File: config.mk
export PLATFORM = ihp-sg13g2
export DESIGN_NAME = dmem_arbiter
export DESIGN_NICKNAME = d
export VERILOG_FILES = /design/src/rtl/dmem_arbiter.sv
export SDC_FILE = /design/constraint.sdc
export NUM_CORES = 1
export LEC_CHECK = 0
export BUFFER_PORTS_ARGS = -buffer_cell sg13g2_buf_2
export CAP_MARGIN = 5
export CORE_ASPECT_RATIO = 0.8
export CORE_MARGIN = 22
export CORE_UTILIZATION = 36
export CTS_BUF_LIST = sg13g2_buf_4
export DETAILED_ROUTE_END_ITERATION = 10
export PLACE_DENSITY = 0.82
export SETUP_SLACK_MARGIN = 0.05
export SKIP_LAST_GASP = 1
export SLEW_MARGIN = 20
export SYNTH_ARGS = -nofsm -noshare
export SYNTH_HDL_FRONTEND = slang
export SYNTH_SLANG_ARGS = --single-unit
File: constraint.sdc
create_clock -name clk -period 3.15 [get_ports clk]
set_clock_uncertainty 0.2 [all_clocks]
set_input_delay 0.63 -clock clk [delete_from_list [all_inputs] [get_ports clk]]
set_output_delay 0.63 -clock clk [all_outputs]
set_load 0.03 [all_outputs]
File: src/rtl/dmem_arbiter.sv
// Two-port arbiter in front of a single-port data memory: port 0 (MEM stage) has fixed
// priority, port 1 (loader/debug) is protected by an aging counter that forces a grant.
module dmem_arbiter #(
   parameter int DEPTH    = 8000,
   parameter int MAX_WAIT = 4
) (
   input  logic                             clk,
   input  logic                             rst_n,
   input  logic                             p0_req,
   input  logic                             p0_we,
   input  logic [31:0]                      p0_addr,
   input  logic [31:0]                      p0_wdata,
   output logic                             p0_gnt,
   output logic                             p0_stall,
   output logic                             p0_ack,
   output logic                             p0_err,
   output logic [31:0]                      p0_rdata,
   input  logic                             p1_req,
   input  logic                             p1_we,
   input  logic [31:0]                      p1_addr,
   input  logic [31:0]                      p1_wdata,
   output logic                             p1_gnt,
   output logic                             p1_stall,
   output logic                             p1_ack,
   output logic                             p1_err,
   output logic [31:0]                      p1_rdata,
   output logic [31:0]                      mem_addr,
   output logic [31:0]                      mem_wdata,
   output logic                             mem_read,
   output logic                             mem_write,
   input  logic [31:0]                      mem_rdata,
   output logic                             dbg_state,
   output logic [$clog2(MAX_WAIT+1)-1:0]    dbg_wait_cnt
);

   localparam int WW = $clog2(MAX_WAIT + 1);
   localparam logic [0:0] P0_PRI   = 1'b0;
   localparam logic [0:0] P1_FORCE = 1'b1;

   // Handshake: a transfer fires in any cycle with req & gnt; its ack/err/rdata are
   // presented for exactly the following cycle. Holding req is a new transaction.

   logic [0:0]    state, state_nx;
   logic [WW-1:0] wait_cnt, wait_nx;
   logic          any_gnt, sel_we, sel_bad;
   logic [31:0]   sel_addr, sel_wdata;

   function automatic logic addr_bad(input logic [31:0] a);
      return (a[1:0] != 2'b00) || (a[31:2] >= 30'(DEPTH));
   endfunction

   always_comb begin
      p0_gnt = 1'b0;
      p1_gnt = 1'b0;
      if (state == P1_FORCE) begin
         p1_gnt = p1_req;
         p0_gnt = p0_req & ~p1_req;
      end else begin
         p0_gnt = p0_req;
         p1_gnt = p1_req & ~p0_req;
      end
   end

   assign p0_stall = p0_req & ~p0_gnt;
   assign p1_stall = p1_req & ~p1_gnt;

   always_comb begin
      sel_we    = 1'b0;
      sel_addr  = '0;
      sel_wdata = '0;
      if (p0_gnt) begin
         sel_we    = p0_we;
         sel_addr  = p0_addr;
         sel_wdata = p0_wdata;
      end else if (p1_gnt) begin
         sel_we    = p1_we;
         sel_addr  = p1_addr;
         sel_wdata = p1_wdata;
      end
   end

   assign any_gnt   = p0_gnt | p1_gnt;
   assign sel_bad   = addr_bad(sel_addr);
   assign mem_addr  = sel_addr;
   assign mem_wdata = sel_wdata;
   // Strobes are gated by rst_n so nothing reaches memory while reset is held.
   assign mem_read  = rst_n & any_gnt & ~sel_we & ~sel_bad;
   assign mem_write = rst_n & any_gnt &  sel_we & ~sel_bad;

   always_comb begin
      if (!p1_req || p1_gnt)
         wait_nx = '0;
      else if (wait_cnt < WW'(MAX_WAIT))
         wait_nx = wait_cnt + WW'(1);
      else
         wait_nx = wait_cnt;
   end

   always_comb begin
      state_nx = state;
      case (state)
         P0_PRI:   if (wait_nx == WW'(MAX_WAIT)) state_nx = P1_FORCE;
         P1_FORCE: if (p1_gnt || !p1_req)        state_nx = P0_PRI;
         default:  state_nx = P0_PRI;
      endcase
   end

   always_ff @(posedge clk or negedge rst_n) begin
      if (!rst_n) begin
         state    <= P0_PRI;
         wait_cnt <= '0;
         p0_ack   <= 1'b0;
         p0_err   <= 1'b0;
         p0_rdata <= '0;
         p1_ack   <= 1'b0;
         p1_err   <= 1'b0;
         p1_rdata <= '0;
      end else begin
         state    <= state_nx;
         wait_cnt <= wait_nx;
         p0_ack   <= p0_gnt;
         p0_err   <= p0_gnt & sel_bad;
         p0_rdata <= (p0_gnt & mem_read) ? mem_rdata : '0;
         p1_ack   <= p1_gnt;
         p1_err   <= p1_gnt & sel_bad;
         p1_rdata <= (p1_gnt & mem_read) ? mem_rdata : '0;
      end
   end

   assign dbg_state    = state;
   assign dbg_wait_cnt = wait_cnt;

endmodule
==> flow_summary.json, run 1 <==
{
  "outcome": "finished, violations left",
  "violations": "fanout limit",
  "dr.first_iter.drc_count": 234,
  "die_h_um": 164,
  "clockBufferDepth": 2,
  "core.rowCount": 31,
  "required_ns": 2.32,
  "fin_cells": 744,
  "postSynthCellCount": 386,
  "drcViolationCount": 0,
  "track_usage": 0.0946,
  "tightestPinTransition_ns": 0.243,
  "fin_crit_ns": 2.87,
  "insertion_delay_ns": 0.27,
  "synth_cell_type_count": 25,
  "powerDensity_mw_per_mm2": 204,
  "cts-root-buf": "buf_4",
  "nFillCells": 987,
  "path_max_fanout": 8,
  "worst_r2r_path_depth": 11,
  "drv_fanout": 1,
  "hpwl_um": 19900,
  "hold_viol_final": 0,
  "grt_max_degree": 17,
  "core_mm2": 0.0175,
  "post_cts_resized": 0,
  "cts_tree": "done",
  "cts.sinks": 72,
  "maxCapViolations": 0,
  "antenna_found_initial": 0,
  "synth_area_leaders": "dfrbpq_1 55%, a22oi_1 12%, nor3_1 6.6%",
  "rsz0062_at_grt": "false",
  "hold_end": "dbg_wait_cnt[0]",
  "port_buffers": 307,
  "vias": 4088,
  "cts_buffers": 17,
  "synth_flop_cell": "dfrbpq_1",
  "fmax_mhz": 348,
  "cts.hold.buffers_added": 0,
  "yosysSeqAreaShare": 0.546,
  "start_util": 0.369,
  "critPathKind": "in2out",
  "tns_ns": 0,
  "diodes": 0,
  "total_leakage_power_nw": 559,
  "metal2_usage": 0.237,
  "gp_congestion": 0.693,
  "synth_seq_cells": 72,
  "finalSetupViolations": 0,
  "grt_pass1_vias": 4182,
  "ys_top_cells_by_count": "72 x dfrbpq_1, 69 x a22oi_1, 66 x inv_1",
  "ys_warn_count": 1,
  "postRouteAntennaNets": 0,
  "htreeDepth": 4,
  "path_clk_slew_ns": 0.04,
  "synth_area_leader_cell": "dfrbpq_1",
  "drt-total-wl_um": 22800,
  "dieWidth_um": 194,
  "max_slew_margin": 0.903,
  "busiest_layer": "Metal2",
  "muxShareOfSynthArea": 0,
  "synth-simple-area-share": 0.209,
  "crit_arrival_ns": 2.04,
  "post-synth-top-area-fraction": 0.546,
  "slew_violations": 0,
  "synthesis.area_mm2": 0.00647,
  "irDropWorstVdd_uv": 1350,
  "synthesis.nets": 552,
  "gr-total-overflow": 0,
  "firstDrtPassIters": 4,
  "synth_compound_area_frac": 0.122,
  "worstSetupEndpointType": "output pin",
  "reg2reg_to": "p0_rdata[24]",
  "r2r_start": "dbg_state",
  "nWellTaps": 0,
  "grt_pass1_wl_um": 32400,
  "area_delta_synth_final_pct": 48.1,
  "regToRegSetupSlack_ns": 0.91,
  "metal3_usage": 0.150,
  "dp.cells": 719,
  "avgSynthCellArea_um2": 16.8,
  "die_area_mm2": 0.0318,
  "yosys.area_share.xor_xnor": 0.00224,
  "period_share": 0.911,
  "drive_gt1_frac": 0.470,
  "min_from": "dbg_wait_cnt[0]",
  "cp-start-kind": "primary input",
  "io_pins": 308,
  "grt_use_metal4": 0.00172,
  "cts_setup_buffers": 0,
  "yosysMostFrequentCell": "dfrbpq_1",
  "synth_comb_area_leader": "simple AND/OR/NAND/NOR gates",
  "nets": 904,
  "wl_per_cell_um": 30.6,
  "worstHoldPathType": "reg2reg",
  "hold_depth": 2,
  "viasPerCell": 5.49
}
[cell families after synthesis]
| logic type | count (synthesis) |
|---|---|
| XOR/XNOR | 1 |
| AND/OR/NAND/NOR | 138 |
| AO/OA/AOI/OAI | 73 |
| buffers and inverters | 102 |
| flip-flops | 72 |
[area by class of cell]
class | instances | area (µm²) | area share
multi-input combinational | 212 | 2160 | 0.225
sequential | 72 | 3530 | 0.368
clock inverter | 8 | 43.5 | 0.00455
clock buffer | 17 | 247 | 0.0258
inverter | 67 | 370 | 0.0386
timing repair buffer | 368 | 3240 | 0.338
[power by group]
part           internal, mW  switching, mW
registers              1.24        0.00112
clock network         0.204          0.206
logic                 0.122          0.185
[worst max path at each step]
stage               startpoint      endpoint  slack, ns
floorplan               p1_req      mem_read       0.55
global placement        p1_req  mem_wdata[0]       0.40
detailed placement      p1_req  mem_wdata[0]       0.32
CTS                     p1_req  mem_wdata[0]       0.32
global route            p1_req  mem_wdata[4]       0.18
finish                  p1_req  mem_wdata[5]       0.28
[cells in the final DEF, fill, tap and decap left out]
cell type,n
nand2b_1,4
nand2_1,35
xnor2_1,1
or4_1,1
nor3_1,47
buf_2,311
buf_4,17
dfrbpq_1,72
inv_4,1
nand2_2,2
a21o_1,1
a21oi_1,3
and3_1,1
a22oi_1,69
nor2_1,4
nor4_1,7
inv_1,74
nor2b_1,3
and2_1,9
buf_1,57
or2_1,3
nand3b_1,1
nor3_2,19
nand4_1,2
[stage by stage]
stage	utilization	total power, mW	worst slack, ns	hold WS, ns	instance area (µm²)
floorplan	-	1.40	0.546	0.190	6470
CTS	0.546	1.97	0.319	0.140	9580
global placement	0.529	1.55	0.400	0.121	9290
detailed placement	0.529	1.56	0.320	0.128	9290
global route	0.546	2.03	0.180	0.178	9580
finish	0.546	1.96	0.279	0.138	9580
[layer usage]
| layer | routed length (µm) | up-vias |
|---|---|---|
| Metal1 | - | 2081 |
| Metal2 | 11900 | 1865 |
| Metal3 | 10100 | 142 |
| Metal4 | 746 | 0 |
| Metal5 | 0 | - |
[registers in the layout, indices dropped and copies added (netlist names)]
| register | flops |
|---|---|
| dbg_state | 1 |
| dbg_wait_cnt | 3 |
| p0_ack | 1 |
| p0_err | 1 |
| p0_rdata | 32 |
| p1_ack | 1 |
| p1_err | 1 |
| p1_rdata | 32 |
[critical path, stage by stage]
cell	delay, ns
buf_2	0.09
nand2_2	0.05
and2_1	0.18
buf_2	0.16
buf_2	0.14
buf_1	0.16
buf_1	0.17
buf_1	0.19
a22oi_1	0.10
inv_1	0.04
buf_2	0.11
No activity file was read; power rests on OpenSTA's default activity.
==> run 2, diff against run 1 <==
ABC_CLOCK_PERIOD_IN_PS = 3150   (was not set)
SETUP_SLACK_MARGIN = 0.3   (was 0.05)
==> flow_summary.json, run 2 (synthesis results as in run 1) <==
{
  "drv_fanout": 1,
  "vias": 4094,
  "core.rowCount": 31,
  "nets": 905,
  "powerDensity_mw_per_mm2": 204,
  "maxCapViolations": 0,
  "worstSetupEndpointType": "output pin",
  "core_mm2": 0.0175,
  "cpMaxStageDelayCell": "or4_1",
  "diodes": 0,
  "io_pins": 308,
  "tns_ns": 0,
  "gp_congestion": 0.693,
  "start_util": 0.369,
  "critical_path_buf_inv_count": 5,
  "cts-root-buf": "buf_4",
  "place_area_mm2": 0.00929,
  "insertion_delay_ns": 0.27,
  "path_max_fanout": 8,
  "worstHoldPathType": "reg2reg",
  "clockBufferDepth": 2,
  "postRouteAntennaNets": 0,
  "crit_family": "simple AND/OR/NAND/NOR gates",
  "drt-total-wl_um": 22800,
  "die_area_mm2": 0.0318,
  "layout_common_cells": "319 x buf_2, 74 x inv_1, 72 x dfrbpq_1",
  "dr.first_iter.drc_count": 278,
  "antenna_found_initial": 0,
  "cts_buffers": 17,
  "period_share": 0.867,
  "hpwl_um": 19900,
  "worst_r2r_path_depth": 13,
  "crit_path_max_incr_delay_ns": 0.29,
  "critPathKind": "in2out",
  "path_cells": "buf_2 -> nand2b_1 -> nand2_2 -> inv_4 -> buf_1 -> buf_2 -> a22oi_1 -> nor4_1 -> or4_1 -> nor3_2 -> buf_2",
  "port_buffers": 307,
  "cp-start-kind": "primary input",
  "firstDrtPassIters": 4,
  "finalSetupViolations": 0,
  "path_common_cell": "buf_2",
  "viasPerCell": 5.50,
  "dp.cells": 719,
  "nWellTaps": 0,
  "gr-total-overflow": 0,
  "total_leakage_power_nw": 559,
  "clockPowerShare": 0.210,
  "fin_crit_ns": 2.73,
  "outcome": "finished, violations left",
  "tightestPinTransition_ns": 0.245,
  "grt_pass1_wl_um": 32400,
  "crit_arrival_ns": 1.90,
  "htreeDepth": 4,
  "seq_power_share": 0.633,
  "whs_ns": 0.138,
  "grt_max_degree": 17,
  "cts_tree": "done",
  "irDropWorstVdd_uv": 1770,
  "track_usage": 0.0946,
  "die_h_um": 164,
  "dieWidth_um": 194,
  "p_sw_mw": 0.393,
  "drive_gt1_frac": 0.481,
  "fmax_mhz": 366,
  "cts.hold.buffers_added": 0,
  "hold_viol_final": 0,
  "drcViolationCount": 0,
  "nFillCells": 985,
  "required_ns": 2.32,
  "wl_per_cell_um": 30.6,
  "max_slew_margin": 0.902,
  "violations": "fanout limit",
  "final_common_cell": "buf_2",
  "area_delta_synth_final_pct": 48.4,
  "grt_pass1_vias": 4182,
  "path_clk_slew_ns": 0.04,
  "cp.depth": 11,
  "switching_share": 0.201,
  "fin_util": 0.547,
  "final_area_mm2": 0.00960,
  "cts.sinks": 72,
  "slew_violations": 0,
  "fin_cells": 745,
  "hold_depth": 2,
  "p_int_mw": 1.56,
  "rsz0062_at_grt": "false",
  "combPwrFrac": 0.158
}
-- run 2: what timing repair did --
action                                  in CTS  in global routing
setup buffers                                0                  1
endpoints found under the setup margin       0                 19
resized for setup                            0                  8
-- run 2: path summary, 6_finish.rpt --
path                                       from         endpoint  slack (ns)
worst max register to register        dbg_state     p0_rdata[24]        0.88
worst min register to register  dbg_wait_cnt[0]  dbg_wait_cnt[0]        0.14
worst max-delay path                     p0_req        mem_write        0.42
max in group asynchronous                 rst_n      p0_rdata[7]        1.54
worst min-delay path            dbg_wait_cnt[0]  dbg_wait_cnt[0]        0.14
min in group asynchronous                 rst_n     p0_rdata[14]        0.40
-- run 2: final cells by class --
cell class	count	area, µm²	share of cell area
sequential	72	3530	0.367
timing repair buffer	369	3260	0.339
multi-input combinational	212	2160	0.225
inverter	67	370	0.0385
clock buffer	17	247	0.0257
clock inverter	8	43.5	0.00454
-- run 2: tightest hold or removal path, delay by kind of cell, from the launching register on --
kind	cells	cell delay [ns]
flops	1	0.20
simple gates	2	0.11
-- run 2: metal layers --
metal	wire length, µm	vias up	global-route usage
Metal4	816	2	0.00172
Metal1	-	2082	-
Metal5	38	-	0
Metal2	11800	1866	0.237
Metal3	10100	144	0.150
-- run 2: power groups by stage --
stage          Clock, mW  Sequential (mW)  Combinational [mW]
3_3_place_gp           0             1.25               0.297
3_5_place_dp           0             1.25               0.305
6_report           0.411             1.24               0.308
4_1_cts            0.426             1.24               0.306
2_1_floorplan          0             1.26               0.140
5_1_grt            0.462             1.24               0.330
-- run 2: through the flow --
step	setup slack, ns	total power, mW
global route	0.306	2.03
detailed placement	0.320	1.56
finish	0.418	1.96
floorplan	0.546	1.40
global placement	0.400	1.55
CTS	0.319	1.97
==> run 3, diff against run 2 <==
CELL_PAD_IN_SITES_DETAIL_PLACEMENT = 1   (was not set)
CELL_PAD_IN_SITES_GLOBAL_PLACEMENT = 2   (was not set)
CORE_UTILIZATION = 26   (was 36)
GPL_TIMING_DRIVEN = 0   (was not set)
PLACE_DENSITY = 0.95   (was 0.82)
==> flow_summary.json, run 3 (synthesis results as in run 1) <==
{
  "grt_pass1_wl_um": 37900,
  "htreeDepth": 4,
  "nets": 943,
  "layout_common_cells": "307 x buf_2, 81 x buf_1, 74 x inv_1",
  "powerDensity_mw_per_mm2": 195,
  "irDropWorstVdd_uv": 4170,
  "port_buffers": 307,
  "cp-start-kind": "primary input",
  "firstDrtPassIters": 4,
  "critPathKind": "in2out",
  "gr-total-overflow": 0,
  "area_delta_synth_final_pct": 59.6,
  "drt-total-wl_um": 27300,
  "postRouteAntennaNets": 0,
  "pre_cts_ws_ns": -0.589,
  "final_common_cell": "buf_2",
  "critical_path_buf_inv_count": 11,
  "cts.sinks": 72,
  "nFillCells": 1842,
  "wl_per_cell_um": 34.9,
  "hpwl_um": 23100,
  "regArea_mm2": 0.00353,
  "fmax_mhz": 340,
  "insertion_delay_ns": 0.28,
  "grt_pass1_vias": 4424,
  "path_clk_slew_ns": 0.05,
  "worstHoldPathType": "reg2reg",
  "crit_family": "buffers and inverters",
  "rsz0062_at_grt": "true",
  "io_pins": 308,
  "required_ns": 2.32,
  "finalSetupViolations": 0,
  "track_usage": 0.0875,
  "clockBufferDepth": 2,
  "tns_ns": 0,
  "path_common_cell": "buf_16",
  "max_slew_margin": 0.876,
  "start_util": 0.263,
  "slew_violations": 0,
  "core.rowCount": 37,
  "dr.first_iter.drc_count": 143,
  "setup_slack_ns": 0.206,
  "cts_tree": "done",
  "cts.hold.buffers_added": 0,
  "violations": "fanout limit",
  "path_max_fanout": 6,
  "cts-root-buf": "buf_4",
  "tightestPinTransition_ns": 0.312,
  "total_leakage_power_nw": 877,
  "multi_input_area_mm2": 0.00216,
  "drcViolationCount": 0,
  "nWellTaps": 0,
  "cpMaxStageDelayCell": "or4_1",
  "die_h_um": 185,
  "core_mm2": 0.0246,
  "diodes": 0,
  "period_share": 0.935,
  "grt_max_degree": 17,
  "worstSetupEndpointType": "output pin",
  "outcome": "finished, violations left",
  "dieWidth_um": 220,
  "antenna_found_initial": 0,
  "die_area_mm2": 0.0408,
  "hold_viol_final": 0,
  "fin_crit_ns": 2.94,
  "vias": 4135,
  "crit_path_max_incr_delay_ns": 0.24,
  "maxCapViolations": 0,
  "viasPerCell": 5.28,
  "path_cells": "buf_16 -> nand2_2 -> and2_1 -> buf_8 -> buf_16 -> buf_16 -> buf_16 -> a22oi_1 -> nand2_1 -> or4_1 -> buf_8 -> buf_16 -> buf_16 -> buf_16 -> buf_16 -> nor3_2 -> buf_8",
  "drive_gt1_frac": 0.467,
  "gp_congestion": 0.626,
  "cts_buffers": 17,
  "crit_arrival_ns": 2.11,
  "drv_fanout": 1
}
-- run 3: worst paths after layout --
| check | startpoint | to | slack, ns | cells past startpoint |
|---|---|---|---|---|
| min in group asynchronous | rst_n | p1_rdata[19] | 0.49 | 2 |
| min reg2reg | dbg_wait_cnt[0] | dbg_wait_cnt[0] | 0.15 | 2 |
| max in group asynchronous | rst_n | p1_rdata[25] | 1.66 | 4 |
| max reg2reg | dbg_state | p1_rdata[22] | 0.74 | 16 |
| max | p1_req | mem_write | 0.21 | 17 |
| min | dbg_wait_cnt[0] | dbg_wait_cnt[0] | 0.15 | 2 |
-- run 3: routing by layer --
metal,GRT usage,vias up,routed length (µm)
Metal1,-,2153,-
Metal2,0.224,1937,15100
Metal3,0.136,45,11800
Metal4,0.00166,0,438
Metal5,0,-,0
-- run 3: layout make-up --
| class | count | area share |
|---|---|---|
| inverters | 67 | 0.0359 |
| clock buffers | 17 | 0.0239 |
| plain buffers | 35 | 0.0462 |
| clock inverters | 8 | 0.00422 |
| multi-input cells | 212 | 0.209 |
| repair buffers | 372 | 0.339 |
| flip-flops and latches | 72 | 0.342 |
-- run 3: tightest hold or removal path, delay by kind of cell (launching register included) --
kind	cells	cell delay, ns
simple gates	2	0.12
flops	1	0.20
-- run 3: timing repair --
action                     CTS  global route
setup endpoints to repair   52            10
setup buffers               14             7
pin swaps                    6             0
resized for setup           28             5
-- run 3: power by group --
| part | internal, mW | switching (mW) |
|---|---|---|
| Clock | 0.204 | 0.229 |
| Combinational | 0.141 | 0.197 |
| Sequential | 1.24 | 0.00115 |
| Total | 1.58 | 0.427 |
-- run 3: per-stage QoR --
stage | total power, mW | instances | hold slack, ns | utilization | instance area [µm²]
2_1_floorplan | 1.40 | 386 | 0.190 | - | 6470
5_1_grt | 2.08 | 783 | 0.172 | 0.419 | 10300
3_3_place_gp | 1.56 | 693 | 0.127 | 0.376 | 9250
6_report | 2.01 | 783 | 0.148 | 0.419 | 10300
4_1_cts | 2.02 | 776 | 0.148 | 0.416 | 10200
3_5_place_dp | 1.57 | 737 | 0.131 | 0.389 | 9570
